===== src/rtl/wb_pkg.sv =====
// Shared widths and write-back source encodings for the MEM/WB write-back stage.
package wb_pkg;
  localparam int DATA_W     = 16;
  localparam int NREGS      = 8;
  localparam int REG_ADDR_W = 3;
  localparam int RETIRE_W   = 16;

  typedef enum logic [1:0] {
    RS_MEM = 2'b00,
    RS_ALU = 2'b01,
    RS_PC  = 2'b10,
    RS_B   = 2'b11
  } regsrc_e;
endpackage


===== src/rtl/wb_regfile_if.sv =====
// MEM/WB to write-back bundle; master drives pipeline and read indices, slave is the register file.
interface wb_regfile_if;
  import wb_pkg::*;

  logic [1:0]            RegSrc;
  logic [DATA_W-1:0]     mem_data;
  logic [DATA_W-1:0]     alu_data;
  logic [DATA_W-1:0]     pc_data;
  logic [DATA_W-1:0]     Binput;
  logic                  RegWrt;
  logic                  SendNOP;
  logic [REG_ADDR_W-1:0] write_reg;
  logic [REG_ADDR_W-1:0] read_reg1;
  logic [REG_ADDR_W-1:0] read_reg2;
  logic [DATA_W-1:0]     read_data1;
  logic [DATA_W-1:0]     read_data2;
  logic [DATA_W-1:0]     wb_data;
  logic                  wb_we;
  logic [RETIRE_W-1:0]   retire_cnt;

  modport master (
    output RegSrc, mem_data, alu_data, pc_data, Binput,
    output RegWrt, SendNOP, write_reg, read_reg1, read_reg2,
    input  read_data1, read_data2, wb_data, wb_we, retire_cnt
  );

  modport slave (
    input  RegSrc, mem_data, alu_data, pc_data, Binput,
    input  RegWrt, SendNOP, write_reg, read_reg1, read_reg2,
    output read_data1, read_data2, wb_data, wb_we, retire_cnt
  );
endinterface


===== src/rtl/wb_src_mux.sv =====
// 4:1 write-back source select; purely combinational, also feeds the forwarding path.
module wb_src_mux
  import wb_pkg::*;
(
  input  logic [1:0]        i_sel,
  input  logic [DATA_W-1:0] i_mem,
  input  logic [DATA_W-1:0] i_alu,
  input  logic [DATA_W-1:0] i_pc,
  input  logic [DATA_W-1:0] i_b,
  output logic [DATA_W-1:0] o_dat
);
  regsrc_e w_sel;

  assign w_sel = regsrc_e'(i_sel);

  always_comb begin
    o_dat = i_mem;
    case (w_sel)
      RS_MEM:  o_dat = i_mem;
      RS_ALU:  o_dat = i_alu;
      RS_PC:   o_dat = i_pc;
      RS_B:    o_dat = i_b;
      default: o_dat = i_mem;
    endcase
  end
endmodule


===== src/rtl/wb_regfile.sv =====
// Write-back stage: 8x16 register file, two async read ports, retired-instruction counter.
// WB_REGFILE_BYPASS_EN: same-cycle write data is forwarded onto a matching read port.
module wb_regfile
  import wb_pkg::*;
(
  input  logic         clk,
  input  logic         rst,
  wb_regfile_if.slave  wb
);
  logic [DATA_W-1:0]   r_regs [NREGS];
  logic [RETIRE_W-1:0] r_retire;
  logic [DATA_W-1:0]   w_wb_data;
  logic                w_we;
  logic [DATA_W-1:0]   w_rd1;
  logic [DATA_W-1:0]   w_rd2;

  wb_src_mux u_src_mux (
    .i_sel (wb.RegSrc),
    .i_mem (wb.mem_data),
    .i_alu (wb.alu_data),
    .i_pc  (wb.pc_data),
    .i_b   (wb.Binput),
    .o_dat (w_wb_data)
  );

  assign w_we       = wb.RegWrt & ~wb.SendNOP;
  assign wb.wb_data = w_wb_data;
  assign wb.wb_we   = w_we;

  always_ff @(posedge clk or negedge rst) begin
    if (!rst) begin
      for (int i = 0; i < NREGS; i++) r_regs[i] <= '0;
    end else if (w_we) begin
      r_regs[wb.write_reg] <= w_wb_data;
    end
  end

  // Bubbles do not retire; RegWrt plays no part in the count.
  always_ff @(posedge clk or negedge rst) begin
    if (!rst) begin
      r_retire <= '0;
    end else if (!wb.SendNOP) begin
      r_retire <= r_retire + RETIRE_W'(1);
    end
  end

  assign wb.retire_cnt = r_retire;

`ifdef WB_REGFILE_BYPASS_EN
  // Gated by rst so a reset read never shows in-flight write data.
  logic w_byp1;
  logic w_byp2;

  assign w_byp1 = rst & w_we & (wb.read_reg1 == wb.write_reg);
  assign w_byp2 = rst & w_we & (wb.read_reg2 == wb.write_reg);
  assign w_rd1  = w_byp1 ? w_wb_data : r_regs[wb.read_reg1];
  assign w_rd2  = w_byp2 ? w_wb_data : r_regs[wb.read_reg2];
`else
  assign w_rd1  = r_regs[wb.read_reg1];
  assign w_rd2  = r_regs[wb.read_reg2];
`endif

  assign wb.read_data1 = w_rd1;
  assign wb.read_data2 = w_rd2;
endmodule


===== src/flat_wrapper.sv =====
// flat-port wrapper written by rule: the top's interface ports become plain ports
module wb_regfile_flat import wb_pkg::*;
  (clk, rst, wb_RegSrc, wb_mem_data, wb_alu_data, wb_pc_data, wb_Binput, wb_RegWrt, wb_SendNOP, wb_write_reg, wb_read_reg1, wb_read_reg2, wb_read_data1, wb_read_data2, wb_wb_data, wb_wb_we, wb_retire_cnt);
  wb_regfile_if wb_i ();
  input  logic clk;
  input  logic rst;
  input wire logic [$bits(wb_i.RegSrc)-1:0] wb_RegSrc;
  input wire logic [$bits(wb_i.mem_data)-1:0] wb_mem_data;
  input wire logic [$bits(wb_i.alu_data)-1:0] wb_alu_data;
  input wire logic [$bits(wb_i.pc_data)-1:0] wb_pc_data;
  input wire logic [$bits(wb_i.Binput)-1:0] wb_Binput;
  input wire logic [$bits(wb_i.RegWrt)-1:0] wb_RegWrt;
  input wire logic [$bits(wb_i.SendNOP)-1:0] wb_SendNOP;
  input wire logic [$bits(wb_i.write_reg)-1:0] wb_write_reg;
  input wire logic [$bits(wb_i.read_reg1)-1:0] wb_read_reg1;
  input wire logic [$bits(wb_i.read_reg2)-1:0] wb_read_reg2;
  output wire logic [$bits(wb_i.read_data1)-1:0] wb_read_data1;
  output wire logic [$bits(wb_i.read_data2)-1:0] wb_read_data2;
  output wire logic [$bits(wb_i.wb_data)-1:0] wb_wb_data;
  output wire logic [$bits(wb_i.wb_we)-1:0] wb_wb_we;
  output wire logic [$bits(wb_i.retire_cnt)-1:0] wb_retire_cnt;
  assign wb_i.RegSrc = wb_RegSrc;
  assign wb_i.mem_data = wb_mem_data;
  assign wb_i.alu_data = wb_alu_data;
  assign wb_i.pc_data = wb_pc_data;
  assign wb_i.Binput = wb_Binput;
  assign wb_i.RegWrt = wb_RegWrt;
  assign wb_i.SendNOP = wb_SendNOP;
  assign wb_i.write_reg = wb_write_reg;
  assign wb_i.read_reg1 = wb_read_reg1;
  assign wb_i.read_reg2 = wb_read_reg2;
  assign wb_read_data1 = wb_i.read_data1;
  assign wb_read_data2 = wb_i.read_data2;
  assign wb_wb_data = wb_i.wb_data;
  assign wb_wb_we = wb_i.wb_we;
  assign wb_retire_cnt = wb_i.retire_cnt;
  wb_regfile u_core (.clk(clk), .rst(rst), .wb(wb_i));
endmodule

===== config.mk =====
export PLATFORM = asap7
export DESIGN_NAME = wb_regfile_flat
export DESIGN_NICKNAME = d
export VERILOG_FILES = /design/src/rtl/wb_pkg.sv /design/src/rtl/wb_regfile_if.sv /design/src/rtl/wb_src_mux.sv /design/src/rtl/wb_regfile.sv /design/src/flat_wrapper.sv
export SDC_FILE = /design/constraint.sdc
export NUM_CORES = 1
export LEC_CHECK = 0
export ABC_AREA = 1
export ABC_CLOCK_PERIOD_IN_PS = 330
export BUFFER_PORTS_ARGS = -buffer_cell BUFx2_ASAP7_75t_R
export CAP_MARGIN = 15
export CORE_MARGIN = 0.75
export CORE_UTILIZATION = 50
export CORNER = TC
export CTS_CLUSTER_DIAMETER = 10
export DETAILED_ROUTE_END_ITERATION = 16
export GPL_TIMING_DRIVEN = 0
export PLACE_DENSITY = 0.71
export SETUP_SLACK_MARGIN = 2.0
export SLEW_MARGIN = 20
export SYNTH_ARGS = -nofsm -noshare
export SYNTH_HDL_FRONTEND = slang
export SYNTH_HIERARCHICAL = 1
export SYNTH_MINIMUM_KEEP_SIZE = 0
export SYNTH_SLANG_ARGS = --single-unit

===== constraint.sdc =====
# times in ps, capacitances in fF
create_clock -name clk -period 330 [get_ports clk]
set_input_delay 66 -clock clk [delete_from_list [all_inputs] [get_ports clk]]
set_output_delay 66 -clock clk [all_outputs]
set_load 0.5 [all_outputs]

# After elaboration in Yosys (flattened, before gate mapping)
# Index checks and enable logic that the tools add are counted.
# totals
reg_bits	144
in_bits	79
output_inout_bits	65
elab_cells	34
# classes
addsub	1
order_cmp	4
n_eq_ne	3
mux	10
bitwise	5
n_reduce_logical	2
# op_table
cell	n
bitwise mux 128 bit	1
binary-select mux 16 bit (select 3 bit)	2
2-to-1 mux 16 bit	5
one-hot mux 16 bit (4 select lines)	1
demux 16 bit (select 3 bit)	1
adder 16 x 1 -> 16 bit, second input constant	1
>= comparator 4 bit, second input constant	3
NOT 3 -> 4 bit	3
equality test 2 bit, second input constant	2
< comparator 4 x 1 -> 1 bit, second input constant	1
equality test 2 x 1 -> 1 bit, second input constant	1
logical NOT 2 bit	1
bitwise AND 1 bit	1
logical AND 1 bit	1
NOT 1 bit	1

# Depth between registers and ports, before layout
# Gate-level depths: netlist of the first run.
# logic_depth
ltp_word	6
depth_mapped	8
ltp_nobuf	6

# By module
# Netlist of the first run, hierarchy kept.
# modules_own_cells
mod	instances	cells_per_inst	area_each_um2	seq_area_each_um2
wb_regfile	1	927	131.235	54.588
wb_src_mux	1	175	17.715	0.000

# Worst setup path before layout of the first run
# Ideal clock, no wire load.
# synth_timing
kind	input to output
start	in wb_read_reg1[2]
end	out wb_read_data1[10]
arrival_ps	212.7
path_slack_ps	51.3
stages	5
cell_sequence	BUFx3 INVx1 BUFx3 OAI21x1 NAND2x1
# synth_between
elab_chain_cells	4
# synth_lines
element	line_no	text
start: declaration	flat_wrapper.sv:15	input wire logic [$bits(wb_i.read_reg1)-1:0] wb_read_reg1;
NOT 3 -> 4 bit (not written as such)	wb_regfile.sv:59	assign w_rd1 = r_regs[wb.read_reg1];
binary-select mux 16 bit (select 3 bit)	wb_regfile.sv:59	
2-to-1 mux 16 bit (not written as such) (2 in a row)	wb_regfile.sv:59	
end: declaration	flat_wrapper.sv:17	output wire logic [$bits(wb_i.read_data1)-1:0] wb_read_data1;
# Every way passes these cells. The select of a mux whose other input is x is not followed.

# Worst setup path after layout of the first run
# layout_timing
start	in wb_read_reg1[1]
end	out wb_read_data1[5]
# The elaborated chain is that of the path after synthesis.

==> results of run 1 <==
[path summary, 6_finish.rpt]
check                                                         start                                   end  slack [ps]
worst max-delay path                                wb_read_reg1[1]                      wb_read_data1[5]           3
max in group asynchronous                                       rst        u_core/r_regs[105]$_DFFE_PN0P_         186
worst min-delay path                                     wb_SendNOP   u_core/wb.retire_cnt[0]$_DFFE_PN0N_           9
min in group asynchronous                                       rst  u_core/wb.retire_cnt[15]$_DFFE_PN0N_          16
worst min register to register  u_core/wb.retire_cnt[5]$_DFFE_PN0N_   u_core/wb.retire_cnt[5]$_DFFE_PN0N_          69
worst max register to register  u_core/wb.retire_cnt[0]$_DFFE_PN0N_   u_core/wb.retire_cnt[7]$_DFFE_PN0N_          66
[worst max-delay path, stage by stage]
cell	delay, ps
BUFx2	24
INVx1	27
BUFx2	40
AO21x1	30
AOI21x1	15
OAI21x1	14
NAND2x1	18
BUFx2	20
[metrics by stage]
stage	power (mW)	cell area (um^2)	hold slack, ps	utilization [%]
final	2.03	179	8.57	61.1
after global routing	2.08	179	2.24	61.1
after CTS	1.97	175	2.05	59.9
after detailed placement	1.46	170	68.8	58.0
after global placement	1.45	169	69.0	57.7
after floorplan	1.31	155	44.8	-
[sequential cells by signal, summed over array words and instances, names as in the netlist]
name and cells:
u_core/r_regs 128, u_core/wb.retire_cnt 16
[cell families after synthesis]
| family | Yosys count |
|---|---|
| XOR/XNOR | 7 |
| buffers and inverters | 161 |
| other | 1 |
| AO/OA/AOI/OAI | 459 |
| flip-flops | 144 |
| AND/OR/NAND/NOR | 330 |
[power breakdown]
part | internal [mW] | leakage, nW | switching (mW) | total, mW
sequential | 0.634 | 25.0 | 0.169 | 0.803
clock | 0.305 | 7.67 | 0.210 | 0.516
combinational | 0.377 | 88.2 | 0.330 | 0.707
total | 1.32 | 121 | 0.709 | 2.03
[cell usage after synthesis (all sizes together)]
| master | number |
|---|---|
| DFFASRHQN | 144 |
| OA22 | 1 |
| TIEHI | 1 |
| NAND2 | 64 |
| AO21 | 256 |
| AND3 | 18 |
| BUF | 81 |
| NOR3 | 36 |
| NAND3 | 2 |
| OAI21 | 64 |
| AND2 | 4 |
| INV | 80 |
| XOR2 | 7 |
| OA21 | 1 |
| AND4 | 1 |
| NOR2 | 205 |
| AOI21 | 137 |
[cell type report]
class                           instances  area [um^2]  share of cell area (%)
Tie cell                              144         6.30                    3.52
Multi-Input combinational cell        796         82.9                    46.3
Timing Repair Buffer                  177         14.3                    8.00
Clock inverter                          6        0.496                   0.277
Inverter                               80         3.65                    2.04
Tap cell                              126         3.67                    2.05
Clock buffer                           25         4.81                    2.69
Sequential cell                       144         54.6                    30.5
Buffer                                 81         8.18                    4.57
[routing by layer]
metal | track usage (%) | vias to the layer above | part of all wire (%)
M7 | 0 | - | 0
M4 | 3.65 | 90 | 10
M6 | 0 | 0 | 0
M2 | 30.9 | 6283 | 38
M3 | 25.8 | 789 | 50
M1 | - | 4206 | -
M5 | 2.37 | 0 | 2.1
[timing repair]
action / 4_1_cts / 5_1_grt
pin swaps: 0 / 20
setup endpoints to repair: 22 / 32
setup buffers: 1 / 34
hold buffers: 1 / 1
hold endpoints to repair: 38 / 4
resized for setup: 6 / 29
[cell usage in the layout (no fill, tap or decap), types with 2 or more instances in the layout]
cell         netlist  layout
AND2x2             4       4
AND3x1            18      18
AO21x1           144     144
AO21x2           112     112
AOI21x1          137     137
BUFx10             0      21
BUFx2             43     156
BUFx24             0       2
BUFx3             17      75
BUFx4f             1       4
BUFx6f            19      20
BUFx8              0       2
DFFASRHQNx1      144     144
INVx1             79      76
INVx2              0       3
INVx3              0       2
INVx4              0       4
NAND2x1           51      51
NAND2x2           13      13
NAND3x1            2       2
NOR2x1           176     176
NOR2x2            29      29
NOR3x1            36      36
OAI21x1           64      64
TIEHIx1            1     144
XOR2x2             7       7
==> impl_metrics.json, run 1 <==
{
  "numCtsBuffers": 17,
  "route.m4.wl_um": 373,
  "synth_area_leaders": "DFFASRHQNx1 37%, AOI21x1 11%, NOR2x1 10%, AO21x1 8.5%, AO21x2 7.7%",
  "p_leak_nw": 121,
  "ys_ff_latch": 144,
  "synth_xor_area_share_pct": 0.754,
  "synth.distinct_cells": 25,
  "synth_top_area_share_pct": 36.6,
  "slew_headroom_pct": 60.8,
  "setup_ws_ps": 3.21,
  "grt-ovfl-total": 0,
  "skew_ps": 5.16,
  "port_buffers": 138,
  "nets": 1520,
  "rows": 63,
  "cts_tree": "done",
  "pre_cts_ws_ps": -16.1,
  "clk_pin_slew_ps": 16,
  "core_um2": 293,
  "min_path_type": "input pin to flop",
  "clock_latency_ps": 86,
  "dp_hpwl_um": 2800,
  "grt_max_degree": 58,
  "required_ps": 264,
  "hold_viol_final": 0,
  "syn_avg_cell_area_um2": 0.135,
  "critPathKind": "input pin to primary output",
  "wl_per_cell_um": 2.30,
  "cp-start-kind": "input pin",
  "routed-via-count": 11368,
  "crit_fanout": 10,
  "ios": 144,
  "timing.final.crit_share_pct": 99.0,
  "dp.cells": 1511,
  "critical_path_arrival_ps": 261,
  "yosysTopAreaCell": "DFFASRHQNx1",
  "synth-compound-area-share_pct": 32.0,
  "tightest_slew_ps": 125,
  "ant_nets": 0,
  "synth_comb_area_leader": "compound AO/OA/AOI/OAI gates",
  "syn-cell-area_um2": 149,
  "finalNonFillerCells": 1579,
  "final.setup.tns_ps": 0,
  "cts_root_buffer": "BUFx4",
  "wl_m3_um": 1800,
  "wl_m2_um": 1390,
  "whs_path_depth": 2,
  "power_density_nw_per_um2": 11300,
  "die_h_um": 18.8,
  "rsz0062_at_grt": "true",
  "grt_pass1_wl_um": 5550,
  "vdd_ir_drop_max_uv": 4580,
  "finalSetupViolations": 0,
  "grt.total_usage_pct": 12.8,
  "drive_above_1_share_pct": 31.7,
  "clockBufferDepth": 2,
  "cts.htree.levels": 4,
  "diodes": 0,
  "dieArea_um2": 352,
  "cp-end-kind": "primary output",
  "initial_core_util_pct": 50.8,
  "gp_congestion": 0.583,
  "drt_iter0_drc": 214,
  "cts_num_sinks": 144,
  "status": "completed",
  "drt_pre_antenna_iters": 3,
  "synthCells": 1102,
  "grt_pass1_vias": 10240,
  "max_freq_ghz": 3.06,
  "wl_um": 3640,
  "area_growth_syn_to_layout_pct": 20.1,
  "yosys.area_share.simple_pct": 22.9,
  "filler_cell_count": 1625,
  "seq_area_frac_synth_pct": 36.6,
  "slew_violations": 0,
  "min_period_ps": 327,
  "remaining_drc_errors": 0,
  "yosys_warnings": 34,
  "synthAdderAreaFrac_pct": 0,
  "vias_per_cell": 7.20,
  "rr_worst_depth": 4,
  "fp.dieW_um": 18.8,
  "drv_cap": 0
}
Power figures use the tool's default switching activity.
==> run 2: changes to the inputs <==
ABC_CLOCK_PERIOD_IN_PS = 360   (was 330)
clock period = 360 ps   (was 330 ps; I/O delays follow)
==> impl_metrics.json, run 2 (synthesis gave the netlist of run 1 again) <==
{
  "grt_max_degree": 58,
  "vdd_ir_drop_max_uv": 4070,
  "drive_above_1_share_pct": 29.7,
  "ios": 144,
  "power_density_nw_per_um2": 10300,
  "cp-start-kind": "input pin",
  "cts_root_buffer": "BUFx4",
  "crit_fanout": 10,
  "tightest_slew_ps": 104,
  "drt_pre_antenna_iters": 4,
  "finalSetupViolations": 0,
  "finalNonFillerCells": 1543,
  "numCtsBuffers": 17,
  "critPathKind": "input pin to primary output",
  "p_leak_nw": 116,
  "clockBufferDepth": 2,
  "dpl_cell_area_um2": 170,
  "grt-ovfl-total": 0,
  "remaining_drc_errors": 0,
  "grt_pass1_vias": 10225,
  "status": "completed",
  "p_total_mw": 1.81,
  "ant_nets": 0,
  "min_period_ps": 351,
  "slew_headroom_pct": 67.4,
  "routed-via-count": 11236,
  "initial_core_util_pct": 50.8,
  "critical_path_arrival_ps": 279,
  "cts_tree": "done",
  "core_um2": 293,
  "die_h_um": 18.8,
  "diodes": 0,
  "grt_pass1_wl_um": 5540,
  "wl_um": 3610,
  "wl_per_cell_um": 2.34,
  "port_buffers": 138,
  "drt_iter0_drc": 228,
  "nets": 1484,
  "gp_congestion": 0.583,
  "slew_violations": 0,
  "fin_area_um2": 175,
  "dp_hpwl_um": 2800,
  "final.setup.tns_ps": 0,
  "fp.dieW_um": 18.8,
  "hold_viol_final": 0,
  "drv_cap": 0,
  "skew_ps": 5.21,
  "largest_reg_flops": 128,
  "reg2reg_from": "u_core/wb.retire_cnt[0]$_DFFE_PN0N_",
  "required_ps": 288,
  "rrSetupSlack_ps": 98,
  "timing.final.crit_share_pct": 97.6,
  "grt.total_usage_pct": 12.8,
  "cp-end-kind": "primary output",
  "cts_num_sinks": 144,
  "clock_latency_ps": 86,
  "rows": 63,
  "min_path_type": "input pin to asynchronous set/reset pin",
  "rsz0062_at_grt": "false",
  "layout_commonest_cell": "BUFx2",
  "max_freq_ghz": 2.85,
  "cts.htree.levels": 4,
  "final_cell_mix": "179 x BUFx2, 176 x NOR2x1, 144 x AO21x1, 144 x DFFASRHQNx1, 144 x TIEHIx1",
  "rr_worst_depth": 4,
  "clk_pin_slew_ps": 15,
  "dieArea_um2": 352,
  "area_growth_syn_to_layout_pct": 17.7,
  "vias_per_cell": 7.28,
  "dp.cells": 1511,
  "rr_endpoint": "u_core/wb.retire_cnt[7]$_DFFE_PN0N_",
  "regMostFlops": "u_core/r_regs"
}
## run 2: changes by cell type in the layout (fill, tap and decap cells not counted)
cell	previous run	this run
BUFx2	156	179
BUFx3	75	20
BUFx4f	4	1
BUFx6f	20	19
INVx1	76	79
INVx2	3	0
## run 2: worst max path at each step
stage	start	to	cells past startpoint
finish	wb_read_reg2[0]	wb_read_data2[5]	8
CTS	wb_read_reg1[0]	wb_read_data1[11]	8
detailed placement	wb_read_reg2[0]	wb_read_data2[11]	8
global placement	wb_read_reg2[0]	wb_read_data2[5]	8
floorplan	wb_read_reg1[2]	wb_read_data1[10]	5
global route	wb_read_reg2[0]	wb_read_data2[5]	8
## run 2: per-stage QoR
step / worst slack (ps) / utilization (%) / hold slack [ps]
finish: 8.70 / 59.8 / 5.83
global route: 2.90 / 59.8 / 0.561
detailed placement: 1.91 / 58.0 / 68.8
global placement: 2.30 / 57.7 / 69.0
floorplan: 69.3 / - / 50.8
CTS: 2.63 / 59.8 / 8.05
## run 2: area by class of cell
type                       count  area, um^2
fill                        1624         118
multi-input combinational    796        82.9
sequential                   144        54.6
timing repair buffer         141        11.1
buffer                        81        7.81
tie                          144        6.30
clock buffer                  25        4.81
tap                          126        3.67
inverter                      80        3.60
clock inverter                 6       0.496
## run 2: where the power goes
group	internal, mW	switching, mW
Clock	0.280	0.192
Sequential	0.581	0.160
Combinational	0.307	0.287
## run 2: critical path, cell delays in order
cell and delay [ps]:
BUFx2 18, BUFx2 31, BUFx2 41, BUFx3 40, AOI21x1 18, OAI21x1 15, NAND2x1 19, BUFx2 21
## run 2: repair_timing
action                                  in CTS  in global routing
hold buffers                                 1                  0
gates resized for setup                      1                  2
setup buffers                                0                  0
endpoints found under the setup margin       2                 10
hold endpoints to repair                    38                  0
## run 2: metal layers
metal | wire (um) | vias to the layer above | track usage, %
M3 | 1780 | 768 | 25.8
M1 | - | 4134 | -
M7 | 0 | - | 0
M2 | 1380 | 6249 | 30.9
M6 | 0 | 0 | 0
M5 | 75 | 0 | 2.37
M4 | 373 | 85 | 3.65
==> run 3: changes to the inputs <==
REMOVE_ABC_BUFFERS = 1   (was default)
==> impl_metrics.json, run 3 (synthesis gave the netlist of run 1 again) <==
{
  "violations": "negative setup slack",
  "critPathBufInv": 3,
  "initial_core_util_pct": 50.8,
  "cts.htree.levels": 4,
  "whs_ps": 4.65,
  "swShare_pct": 35.8,
  "vias_per_cell": 7.31,
  "wl_um": 3500,
  "die_h_um": 18.8,
  "clk_pin_slew_ps": 17,
  "drt_pre_antenna_iters": 4,
  "timing.final.crit_share_pct": 100,
  "grt_pass1_wl_um": 5350,
  "nets": 1440,
  "setup_ws_ps": -1.45,
  "cts_num_sinks": 144,
  "cp-end-kind": "primary output",
  "pwr-share-clk_pct": 25.2,
  "tightest_slew_ps": 178,
  "status": "complete, but fails checks",
  "pre_cts_ws_ps": -124,
  "dieArea_um2": 352,
  "drv_cap": 0,
  "cp_slowest_cell": "BUFx4",
  "slew_headroom_pct": 44.3,
  "drive_above_1_share_pct": 28.3,
  "p_leak_nw": 114,
  "hold_viol_final": 0,
  "diodes": 0,
  "rr_worst_depth": 4,
  "final_core_util_pct": 59.7,
  "critical-path-top-delay-family": "buffers and inverters",
  "port_buffers": 143,
  "routed-via-count": 10963,
  "min_path_type": "input pin to asynchronous set/reset pin",
  "grt-ovfl-total": 0,
  "p_sw_uw": 638,
  "grt_max_degree": 56,
  "clockBufferDepth": 2,
  "crit_fanout": 33,
  "dpl_cell_area_um2": 166,
  "p_int_mw": 1.14,
  "largest_reg_flops": 128,
  "required_ps": 288,
  "finalNonFillerCells": 1500,
  "cts_root_buffer": "BUFx4",
  "remaining_drc_errors": 0,
  "dp_hpwl_um": 2130,
  "critPathKind": "input pin to primary output",
  "regMostFlops": "u_core/r_regs",
  "rows": 63,
  "final_cell_mix": "176 x NOR2x1, 144 x AO21x1, 144 x DFFASRHQNx1, 144 x TIEHIx1",
  "dp.cells": 1449,
  "min_period_ps": 361,
  "drt_iter0_drc": 229,
  "skew_ps": 5.91,
  "cp-start-kind": "input pin",
  "cts_tree": "done",
  "gp_congestion": 0.542,
  "worstPathCellList": "BUFx4 -> CKINVDCx8 -> AO21x1 -> AOI21x1 -> OAI21x1 -> NAND2x1 -> BUFx2",
  "numCtsBuffers": 17,
  "wl_per_cell_um": 2.33,
  "clock_latency_ps": 86,
  "grt_pass1_vias": 10086,
  "worstSetupPathDepth": 7,
  "finalSetupViolations": 1,
  "p_comb_share_pct": 33.8,
  "slew_violations": 0,
  "core_um2": 293,
  "vdd_ir_drop_max_uv": 3870,
  "slowest_delay_ps": 50,
  "critical_path_arrival_ps": 289,
  "ant_nets": 0,
  "max_freq_ghz": 2.77,
  "power_density_nw_per_um2": 10200,
  "p_seq_share_pct": 41.1,
  "ios": 144,
  "fp.dieW_um": 18.8,
  "layout_commonest_cell": "NOR2x1",
  "grt.total_usage_pct": 12.3,
  "area_growth_syn_to_layout_pct": 17.5,
  "fin_area_um2": 175
}
==> run 3: per-layer routing <==
metal / up-vias / part of all wire [%] / GRT usage [%] / wire [um]
M1: 4047 / - / - / -
M2: 5987 / 38 / 30.1 / 1330
M3: 848 / 47 / 24.0 / 1660
M4: 79 / 13 / 4.10 / 445
M5: 2 / 1.8 / 2.23 / 62
M6: 0 / 0.029 / 0 / 1
M7: - / 0 / 0 / 0
==> run 3: repair_timing <==
| item | 4_1_cts | 5_1_grt |
|---|---|---|
| setup endpoints to repair | 48 | 36 |
| setup buffers | 11 | 2 |
| pin swaps | 1 | 4 |
| gates resized for setup | 45 | 14 |
| gates cloned | 4 | 2 |
| hold buffers | 1 | 0 |
| endpoints found under the hold margin | 32 | 0 |
==> run 3: power groups by stage <==
stage               logic, mW  registers [mW]  clock network (mW)
finish                  0.602           0.732               0.448
global route            0.632           0.741               0.466
CTS                     0.599           0.731               0.451
detailed placement      0.586           0.739                   0
global placement        0.569           0.740                   0
floorplan               0.446           0.725                   0
==> run 3: final timing paths <==
| check | end | slack (ps) | startpoint |
|---|---|---|---|
| min in group clk | u_core/wb.retire_cnt[0]$_DFFE_PN0N_ | 25 | wb_SendNOP |
| worst max-delay path | wb_read_data1[5] | -1 | wb_read_reg1[1] |
| worst min-delay path | u_core/wb.retire_cnt[9]$_DFFE_PN0N_ | 5 | rst |
| worst max register to register | u_core/wb.retire_cnt[7]$_DFFE_PN0N_ | 99 | u_core/wb.retire_cnt[0]$_DFFE_PN0N_ |
| worst min register to register | u_core/wb.retire_cnt[5]$_DFFE_PN0N_ | 68 | u_core/wb.retire_cnt[5]$_DFFE_PN0N_ |
| max in group asynchronous | u_core/r_regs[40]$_DFFE_PN0P_ | 248 | rst |
==> run 3: layout make-up <==
type / count / area, um^2
flip-flops and latches: 144 / 54.6
fillers: 1587 / 118
clock inverters: 10 / 0.919
inverters: 80 / 4.37
multi-input cells: 796 / 83.2
repair inverters: 1 / 0.102
repair buffers: 177 / 17.7
tie cells: 144 / 6.30
clock buffers: 22 / 4.13
well taps: 126 / 3.67
==> run 3: per-stage QoR <==
| step | total power [mW] | TNS [ps] |
|---|---|---|
| 2_1_floorplan | 1.17 | -2080 |
| 3_3_place_gp | 1.31 | -25149 |
| 3_5_place_dp | 1.32 | -9832 |
| 4_1_cts | 1.78 | 0 |
| 5_1_grt | 1.84 | -6.44 |
| 6_report | 1.78 | -1.45 |
==> run 3: worst register-to-register path, stage by stage (launching register included) <==
cell and delay [ps]:
DFFASRHQNx1 81, NOR3x1 45, NAND2x1 42, NOR2x1 37, XOR2x2 41
